File: src/rtl/ram_reader.sv
// rtl/ram_reader.sv - burst reader from an async-read RAM into a ready/valid word stream
module ram_reader #(
    parameter int DATA_WIDTH = 8,
    parameter int ADDR_WIDTH = 8
) (
    input  logic                  clk,
    input  logic                  rst_n,
    input  logic                  start,
    input  logic [ADDR_WIDTH-1:0] base_addr,
    input  logic [ADDR_WIDTH-1:0] length,
    input  logic                  abort,
    output logic [ADDR_WIDTH-1:0] mem_addr,
    input  logic [DATA_WIDTH-1:0] mem_data,
    output logic [DATA_WIDTH-1:0] out_data,
    output logic                  out_valid,
    input  logic                  out_ready,
    output logic                  out_last,
    output logic                  busy,
    output logic                  done
);

    typedef enum logic {
        IDLE   = 1'b0,
        STREAM = 1'b1
    } state_t;

    state_t                state, state_nxt;
    logic [ADDR_WIDTH-1:0] mem_addr_nxt;
    logic [ADDR_WIDTH-1:0] remaining, remaining_nxt;
    logic [DATA_WIDTH-1:0] out_data_nxt;
    logic                  out_valid_nxt;
    logic                  out_last_nxt;
    logic                  done_nxt;
    logic                  transfer;
    logic                  fetch;

    assign transfer = out_valid & out_ready;
    // Output register refills when empty or being drained this cycle.
    assign fetch    = (remaining != '0) & (~out_valid | out_ready);
    assign busy     = (state == STREAM);

    always_comb begin
        state_nxt     = state;
        mem_addr_nxt  = mem_addr;
        remaining_nxt = remaining;
        out_data_nxt  = out_data;
        out_valid_nxt = out_valid;
        out_last_nxt  = out_last;
        done_nxt      = 1'b0;
        case (state)
            IDLE: begin
                if (start) begin
                    if (length != '0) begin
                        mem_addr_nxt  = base_addr;
                        remaining_nxt = length;
                        state_nxt     = STREAM;
                    end else begin
                        done_nxt = 1'b1;
                    end
                end
            end
            STREAM: begin
                if (abort) begin
                    out_valid_nxt = 1'b0;
                    out_last_nxt  = 1'b0;
                    state_nxt     = IDLE;
                end else if (transfer && out_last) begin
                    out_valid_nxt = 1'b0;
                    out_last_nxt  = 1'b0;
                    done_nxt      = 1'b1;
                    state_nxt     = IDLE;
                end else if (fetch) begin
                    out_data_nxt  = mem_data;
                    out_valid_nxt = 1'b1;
                    out_last_nxt  = (remaining == ADDR_WIDTH'(1));
                    mem_addr_nxt  = mem_addr + ADDR_WIDTH'(1);
                    remaining_nxt = remaining - ADDR_WIDTH'(1);
                end else if (transfer) begin
                    out_valid_nxt = 1'b0;
                end
            end
            default: state_nxt = IDLE;
        endcase
    end

    always_ff @(posedge clk or negedge rst_n) begin
        if (!rst_n) begin
            state     <= IDLE;
            mem_addr  <= '0;
            remaining <= '0;
            out_data  <= '0;
            out_valid <= 1'b0;
            out_last  <= 1'b0;
            done      <= 1'b0;
        end else begin
            state     <= state_nxt;
            mem_addr  <= mem_addr_nxt;
            remaining <= remaining_nxt;
            out_data  <= out_data_nxt;
            out_valid <= out_valid_nxt;
            out_last  <= out_last_nxt;
            done      <= done_nxt;
        end
    end

endmodule

File: config.mk
export PLATFORM = ihp-sg13g2
export DESIGN_NAME = ram_reader
export DESIGN_NICKNAME = d
export VERILOG_FILES = /design/src/rtl/ram_reader.sv
export SDC_FILE = /design/constraint.sdc
export NUM_CORES = 1
export LEC_CHECK = 0
export ABC_AREA = 1
export BUFFER_PORTS_ARGS = -buffer_cell sg13g2_buf_4
export CELL_PAD_IN_SITES_DETAIL_PLACEMENT = 2
export CELL_PAD_IN_SITES_GLOBAL_PLACEMENT = 2
export CORE_MARGIN = 20
export CORE_UTILIZATION = 32
export CTS_CLUSTER_DIAMETER = 150
export DETAILED_ROUTE_END_ITERATION = 10
export PLACE_DENSITY = 0.82
export SLEW_MARGIN = 20
export SYNTH_ARGS = -nofsm -noshare
export SYNTH_HDL_FRONTEND = slang
export SYNTH_SLANG_ARGS = --single-unit
File: constraint.sdc
create_clock -name clk -period 1.5 [get_ports clk]
set_clock_uncertainty 0.15 [all_clocks]
set_input_delay 0 -clock clk [delete_from_list [all_inputs] [get_ports clk]]
set_output_delay 0 -clock clk [all_outputs]
set_load 0.01 [all_outputs]
; ---- Yosys cells after proc, flatten, opt, wreduce, memory -nomap -nowiden
; Cells that the tools add are included.
[op_classes]
n_addsub = 2
n_eq_ne = 6
muxes = 29
n_bitwise = 7
n_reduce_logical = 9
[op_table]
columns = op, n
row1 = $mux W8, 10
row2 = $pmux W8 S2, 2
row3 = $reduce_bool A8 Y1, 2
row4 = $mux W1, 15
row5 = $add A8 B1 Y8 const B, 1
row6 = $eq A8 B1 Y1 const B, 1
row7 = $ne A2 B2 Y1 const B, 4
row8 = $sub A8 B1 Y8 const B, 1
row9 = $reduce_and A5 Y1, 1
row10 = $not A1 Y1, 4
row11 = $pmux W1 S2, 2
row12 = $reduce_and A2 Y1, 2
row13 = $reduce_and A4 Y1, 1
row14 = $reduce_bool A4 Y1, 1
row15 = $reduce_bool A3 Y1, 1
row16 = $and A1 B1 Y1, 2
row17 = $ne A2 B1 Y1 const B, 1
row18 = $logic_and A1 B1 Y1, 1
row19 = $or A1 B1 Y1, 1
[totals]
ff_bits = 28
in_bits = 29
output_inout_bits = 20

; ---- Depth between registers and ports, before layout
; Gate-level depths: netlist of the first run.
[logic_depth]
depth_word = 7
mapped_depth = 9

; ---- Worst setup path before layout of the first run
; OpenSTA, ideal clock, no wires.
[synth_timing]
path_type = register to register
start = register remaining[0]
end = register remaining[3]
setup_ns = 0.122
arrival_ns = 0.830
t_required_ns = 1.228
path_slack_ns = 0.398
path_stages_with_launch = 10
path_buffers = 1
path_cell_list = dfrbpq_1 nor2_2 nand2_2 nor2_2 nor2b_1 nand2_2 nand2_2 buf_4 o21ai_1 o21ai_1
[synth_via]
elab_chain_cells = 5
word_cells_on_any_way = 9
cone_classes = 1 x add/sub / 1 x eq/ne / 4 x mux / 1 x bitwise / 2 x reduce/logical
[synth_lines]
columns = element, line_no
row1 = from (decl), 29  ; logic [ADDR_WIDTH-1:0] remaining, remaining_nxt;
row2 = from (signal assigned), 98  ; remaining <= remaining_nxt;
row3 = $sub A8 B1 Y8, 77  ; remaining_nxt = remaining - ADDR_WIDTH'(1);
row4 = $mux W8, 72  ; end else if (fetch) begin
row5 = $mux W8, 67  ; end else if (transfer && out_last) begin
row6 = $mux W8, 63  ; if (abort) begin
row7 = $pmux W8 S2, 50  ; case (state)
; Parallel ways exist; a longest one is shown, timed or not. The select of a mux whose other input is x is not followed.
; A chain may end at the register's enable or synchronous reset.

; ---- Worst setup path in the final report of the first run
[layout_timing]
start = input length[4]
end = register done
[layout_via]
elab_chain_cells = 4
[layout_lines]
columns = element, line_no
row1 = from (decl), 10  ; input logic [ADDR_WIDTH-1:0] length,
row2 = $reduce_bool A8 Y1, 53  ; if (length != '0) begin
row3 = $mux W1, 53
row4 = $mux W1, 52  ; if (start) begin
row5 = $pmux W1 S2, 50
row6 = net done_nxt, 33  ; logic done_nxt;
row7 = to (signal assigned), 102  ; done <= done_nxt;
row8 = to (decl), 19  ; output logic done
; The timed path passes the listed nets, and every way through them passes these cells.

==> run summary, run 1 <==
status - completed
setup bufs post-CTS - 0
Total GRT Usage - 6.21%
clock latency on the worst-skew pair - 200 ps
final worst path period need - 1390 ps
cell depth of the worst hold path - 2
share of layout cells above drive strength 1 - 21.8%
Non-Filler Instances - 285
max-fanout violation count - 0
Worst Reg-to-Reg Cells - 9
Mapped Avg Cell Area - 14.6 µm²
placed inst area - 0.00357 mm²
number of max-cap violations - 0
CTS tree - built
area leader, netlist - dfrbpq_1
period utilisation layout - 92.8%
kind of critical path - in2reg
ANT cells - 0
Pleak - 301 nW
# setup viols final - 0
Setup TNS - 0 ps
Placer Congestion - 0.497
die height - 134 µm
die area - 0.0180 mm²
post-DR vias/cell - 5.41
Syn Inst Count - 195
max_slew headroom - 90.7%
via count - 1543
ys flop type - dfrbpq_1
Fmax - 0.718 GHz
total CTS buffers - 5
Hold Path Sink - remaining[7]
clock root cell - buf_4
core area - 0.00853 mm²
Placed Cells incl. Taps - 250
initial core utilization - 33.3%
routed wire length per instance - 27.2 µm
drc violations - 0
Synth Register Bits - 28
initial antenna violation count - 0
Synth Warn # - 1
Mapped Area - 0.00284 mm²
H-tree Lvls - 2
die width - 134 µm
crit-path max FO - 2
I/O pin cnt - 49
Final Util - 48.4%
design area - 0.00413 mm²
RSZ-0062 raised after global routing - false
pin count of the biggest net entering global routing - 9
Reg2Reg Setup Slack - 160 ps
post-synth top area share - 48.2%
Site Rows - 24
Worst-path clk slew - 60 ps
clk buf depth - 2
Synth area leaders - dfrbpq_1 (48%), nand2_1 (9.7%), o21ai_1 (6.4%)
Area Growth Syn to Fin - 45.2%
post-CTS resize count - 0
origin of the worst setup path - length[4]
sequential share of the synthesized area - 48.2%
number of global-route vias before repair - 1812
Syn Nets - 224
Hold Crit Class - reg2reg
Hold Path Origin - remaining[7]
Slew Viols, Final - 0
Well Taps - 0
initial DRC count - 63
Arr. time, crit path - 1320 ps
Worst VDD drop - 5.93 mV
Setup crit end kind - flip-flop
WL final - 7760 µm
Netlist cell types - 24
Final ANT Viol Nets - 0
Tightest Pin Transition - 234 ps
FF-to-FF End - remaining[2]
Setup crit start kind - input port
cts-stage hold buffer count - 30
PortBufs - 48
most frequent cells after synthesis - nand2_1 (38), dfrbpq_1 (28), o21ai_1 (20)
FF-to-FF Start - remaining[0]
grt ovf - 0
CP required - 1430 ps
most numerous cell in the Yosys netlist - nand2_1
NumNets Final - 316
clk sinks - 28
Final HPWL DP - 5550 µm
drt pass-1 iters - 6
first-pass GRT wire length - 12300 µm
Min Hold Slack - 168 ps
power density cells - 748 mW/mm²
Fin. Hold Viols - 0
cell usage in the layout (no fill, tap or decap), drive strengths merged, types with 4 or more instances in the layout:
cell and n:
buf 67, nand2 41, dlygate4sd3 30, dfrbpq 28, nor2 21, o21ai 20, inv 20, nand3 14
a21oi 12, nand2b 8, mux2 8, nor2b 4
critical path, cell delays in order:
cell and delay (ps):
dlygate4sd3_1 360, buf_4 80, nor2_1 110, and2_1 120
nand2_1 90, o21ai_1 130, dlygate4sd3_1 430
routing by layer:
layer   up-vias  global-route usage, %  wire length, µm
Metal5        -                      0                0
Metal3        9                   8.16             2790
Metal4        0                      0               42
Metal1      838                      -                -
Metal2      696                   18.0             4930
power by group:
group	total [mW]	internal (mW)	switching (mW)
Sequential	1.68	1.47	0.209
Combinational	1.12	0.582	0.539
Clock	0.288	0.124	0.164
Total	3.09	2.18	0.913
sequential cells by signal, summed over array words and instances, names as in the netlist:
register,count
done,1
out_data,8
out_last,1
remaining,8
mem_addr,8
busy,1
out_valid,1
cells by family (layout without fill, tap and decap cells):
family          after synthesis  count (layout)  share of synthesized area (%)
simple gates                 96              96                           28.0
compound gates               34              34                           11.1
flops                        28              28                           48.2
buf+inv                      27             117                           6.57
mux                           8               8                           5.11
xor+xnor                      2               2                           1.02
cell type report:
type	count	area (µm²)
Fill cell	559	4410
Sequential cell	28	1370
Timing Repair Buffer	92	1290
Multi-Input combinational cell	140	1280
Inverter	20	112
Clock buffer	5	72.6
worst max-delay path by stage:
| stage | endpoint | slack (ps) | cells after the start |
|---|---|---|---|
| floorplan | remaining[3] | 400 | 9 |
| global placement | mem_addr[6] | 280 | 9 |
| detailed placement | mem_addr[7] | 190 | 9 |
| CTS | mem_addr[7] | 150 | 10 |
| global route | remaining[2] | 20 | 9 |
| finish | done | 110 | 7 |
per-stage QoR:
stage	setup WS (ps)	power (mW)
detailed placement	193	2.76
global route	16.7	3.29
floorplan	398	2.23
CTS	145	3.10
global placement	277	2.72
finish	108	3.09
Power figures use the tool's default switching activity.
==> inputs of run 2 (changes only) <==
RECOVER_POWER = 25   (was unset)
==> run summary, run 2 (synthesis results as in run 1) <==
FF-to-FF End - remaining[2]
pin count of the biggest net entering global routing - 9 (unchanged)
Slew Viols, Final - 0 (unchanged)
RSZ-0062 raised after global routing - false
initial core utilization - 33.3% (unchanged)
die height - 134 µm (unchanged)
kind of critical path - in2reg
drc violations - 0 (unchanged)
Metal3 routed WL - 2760 µm (-0.90%)
power density cells - 738 mW/mm² (-1.4%)
Site Rows - 24 (unchanged)
core area - 0.00853 mm² (unchanged)
I/O pin cnt - 49 (unchanged)
most common cell after layout, fill and taps aside - nand2_1
Tightest Pin Transition - 231 ps (-3.17 ps)
period utilisation layout - 92.7% (-0.14 points)
Area Growth Syn to Fin - 42.7%
clk sinks - 28 (unchanged)
Min Hold Slack - 168 ps (-0.146 ps)
Total GRT Usage - 6.21% (unchanged)
clk buf depth - 2 (unchanged)
grt ovf - 0 (unchanged)
CTS tree - built
Arr. time, crit path - 1320 ps (about the same)
commonest cells after routing, fill and taps aside - nand2_1 (38), buf_4 (37), dlygate4sd3_1 (30)
Pleak - 302 nW (+0.23%)
Well Taps - 0 (unchanged)
FF-to-FF Start - remaining[0]
die area - 0.0180 mm² (unchanged)
post-CTS resize count - 0 (unchanged)
initial DRC count - 70 (+11%)
Detail Route Metal4 WL - 35 µm (-17%)
Fin. Hold Viols - 0 (unchanged)
Placer Congestion - 0.497 (unchanged)
final worst path period need - 1390 ps (-2.12 ps)
max-fanout violation count - 0 (unchanged)
Setup TNS - 0 ps (unchanged)
leading registers by flop count - mem_addr: 8 flops, out_data: 8 flops, remaining: 8 flops
routed wire length per instance - 27.2 µm (about the same)
Final ANT Viol Nets - 0 (unchanged)
Worst VDD drop - 5.92 mV (-0.23%)
Setup crit end kind - flip-flop
WL Metal2 - 4960 µm (+0.53%)
Worst-path clk slew - 50 ps (about the same)
Reg2Reg Setup Slack - 160 ps (about the same)
NumNets Final - 316 (unchanged)
Setup crit start kind - input port
max_slew headroom - 90.8% (+0.13 points)
initial antenna violation count - 0 (unchanged)
drt pass-1 iters - 4 (-2)
Fmax - 0.719 GHz (+0.15%)
via count - 1542 (-0.065%)
Final Util - 47.5% (-0.85 points)
clock root cell - buf_4
Worst Reg-to-Reg Cells - 9 (unchanged)
setup bufs post-CTS - 0 (unchanged)
PortBufs - 48 (unchanged)
H-tree Lvls - 2 (unchanged)
die width - 134 µm (unchanged)
status - completed
number of max-cap violations - 0 (unchanged)
post-DR vias/cell - 5.41 (about the same)
CP required - 1430 ps (about the same)
share of layout cells above drive strength 1 - 16.1% (-5.6 points)
origin of the worst setup path - length[4]
crit-path max FO - 2 (unchanged)
number of global-route vias before repair - 1812 (unchanged)
first-pass GRT wire length - 12300 µm (unchanged)
total CTS buffers - 5 (unchanged)
WL final - 7760 µm (about the same)
Hold Crit Class - reg2reg
ANT cells - 0 (unchanged)
CP endpoint - done
clock latency on the worst-skew pair - 200 ps (about the same)
Final HPWL DP - 5550 µm (unchanged)
# setup viols final - 0 (unchanged)
## run 2: cell types whose count changed in the layout (fill, tap and decap cells not counted)
cell           delta
buf_1            +10
buf_4            -16
dlygate4sd2_1     +6
## run 2: worst min path at each step
stage                     depth (start not counted)      endpoint  slack (ps)    startpoint
after floorplan                                   0          busy         -50         rst_n
after detailed placement                          2   out_data[1]          50   mem_data[1]
final                                             2  remaining[7]         170  remaining[7]
after CTS                                         2  remaining[7]         170  remaining[7]
after global placement                            2   out_data[0]          40   mem_data[0]
after global routing                              1   out_data[4]         180   out_data[4]
## run 2: layout make-up
cell class	count	area [µm²]
clock buffers	5	72.6
fillers	564	4480
inverters	20	112
multi-input cells	140	1280
flip-flops and latches	28	1370
repair buffers	92	1220
## run 2: what timing repair did
| action | 4_1_cts | 5_1_grt |
|---|---|---|
| endpoints found under the hold margin | 31 | 0 |
| setup endpoints to repair | 0 | 0 |
| hold buffers | 30 | 0 |
## run 2: power breakdown
part	internal, mW	switching (mW)
logic	0.504	0.538
registers	1.47	0.195
clock network	0.124	0.163
total	2.10	0.896
## run 2: critical path, cell delays in order
cell and delay [ps]:
dlygate4sd3_1 360, buf_4 80, nor2_1 110, and2_1 120
nand2_1 90, o21ai_1 130, dlygate4sd3_1 420
## run 2: routing by layer
metal	share of wire (%)	GRT usage (%)	vias up
Metal5	0	0	-
Metal1	-	-	836
Metal4	0.45	0	0
Metal3	36	8.16	8
Metal2	64	18.0	698
## run 2: through the flow
stage | worst slack [ps] | instance area [µm²] | power (mW) | std cells
floorplan | 398 | 2840 | 2.23 | 195
global placement | 277 | 3570 | 2.72 | 250
detailed placement | 193 | 3570 | 2.76 | 250
CTS | 145 | 4130 | 3.10 | 285
global route | 16.7 | 4060 | 3.19 | 285
finish | 110 | 4060 | 3.00 | 285
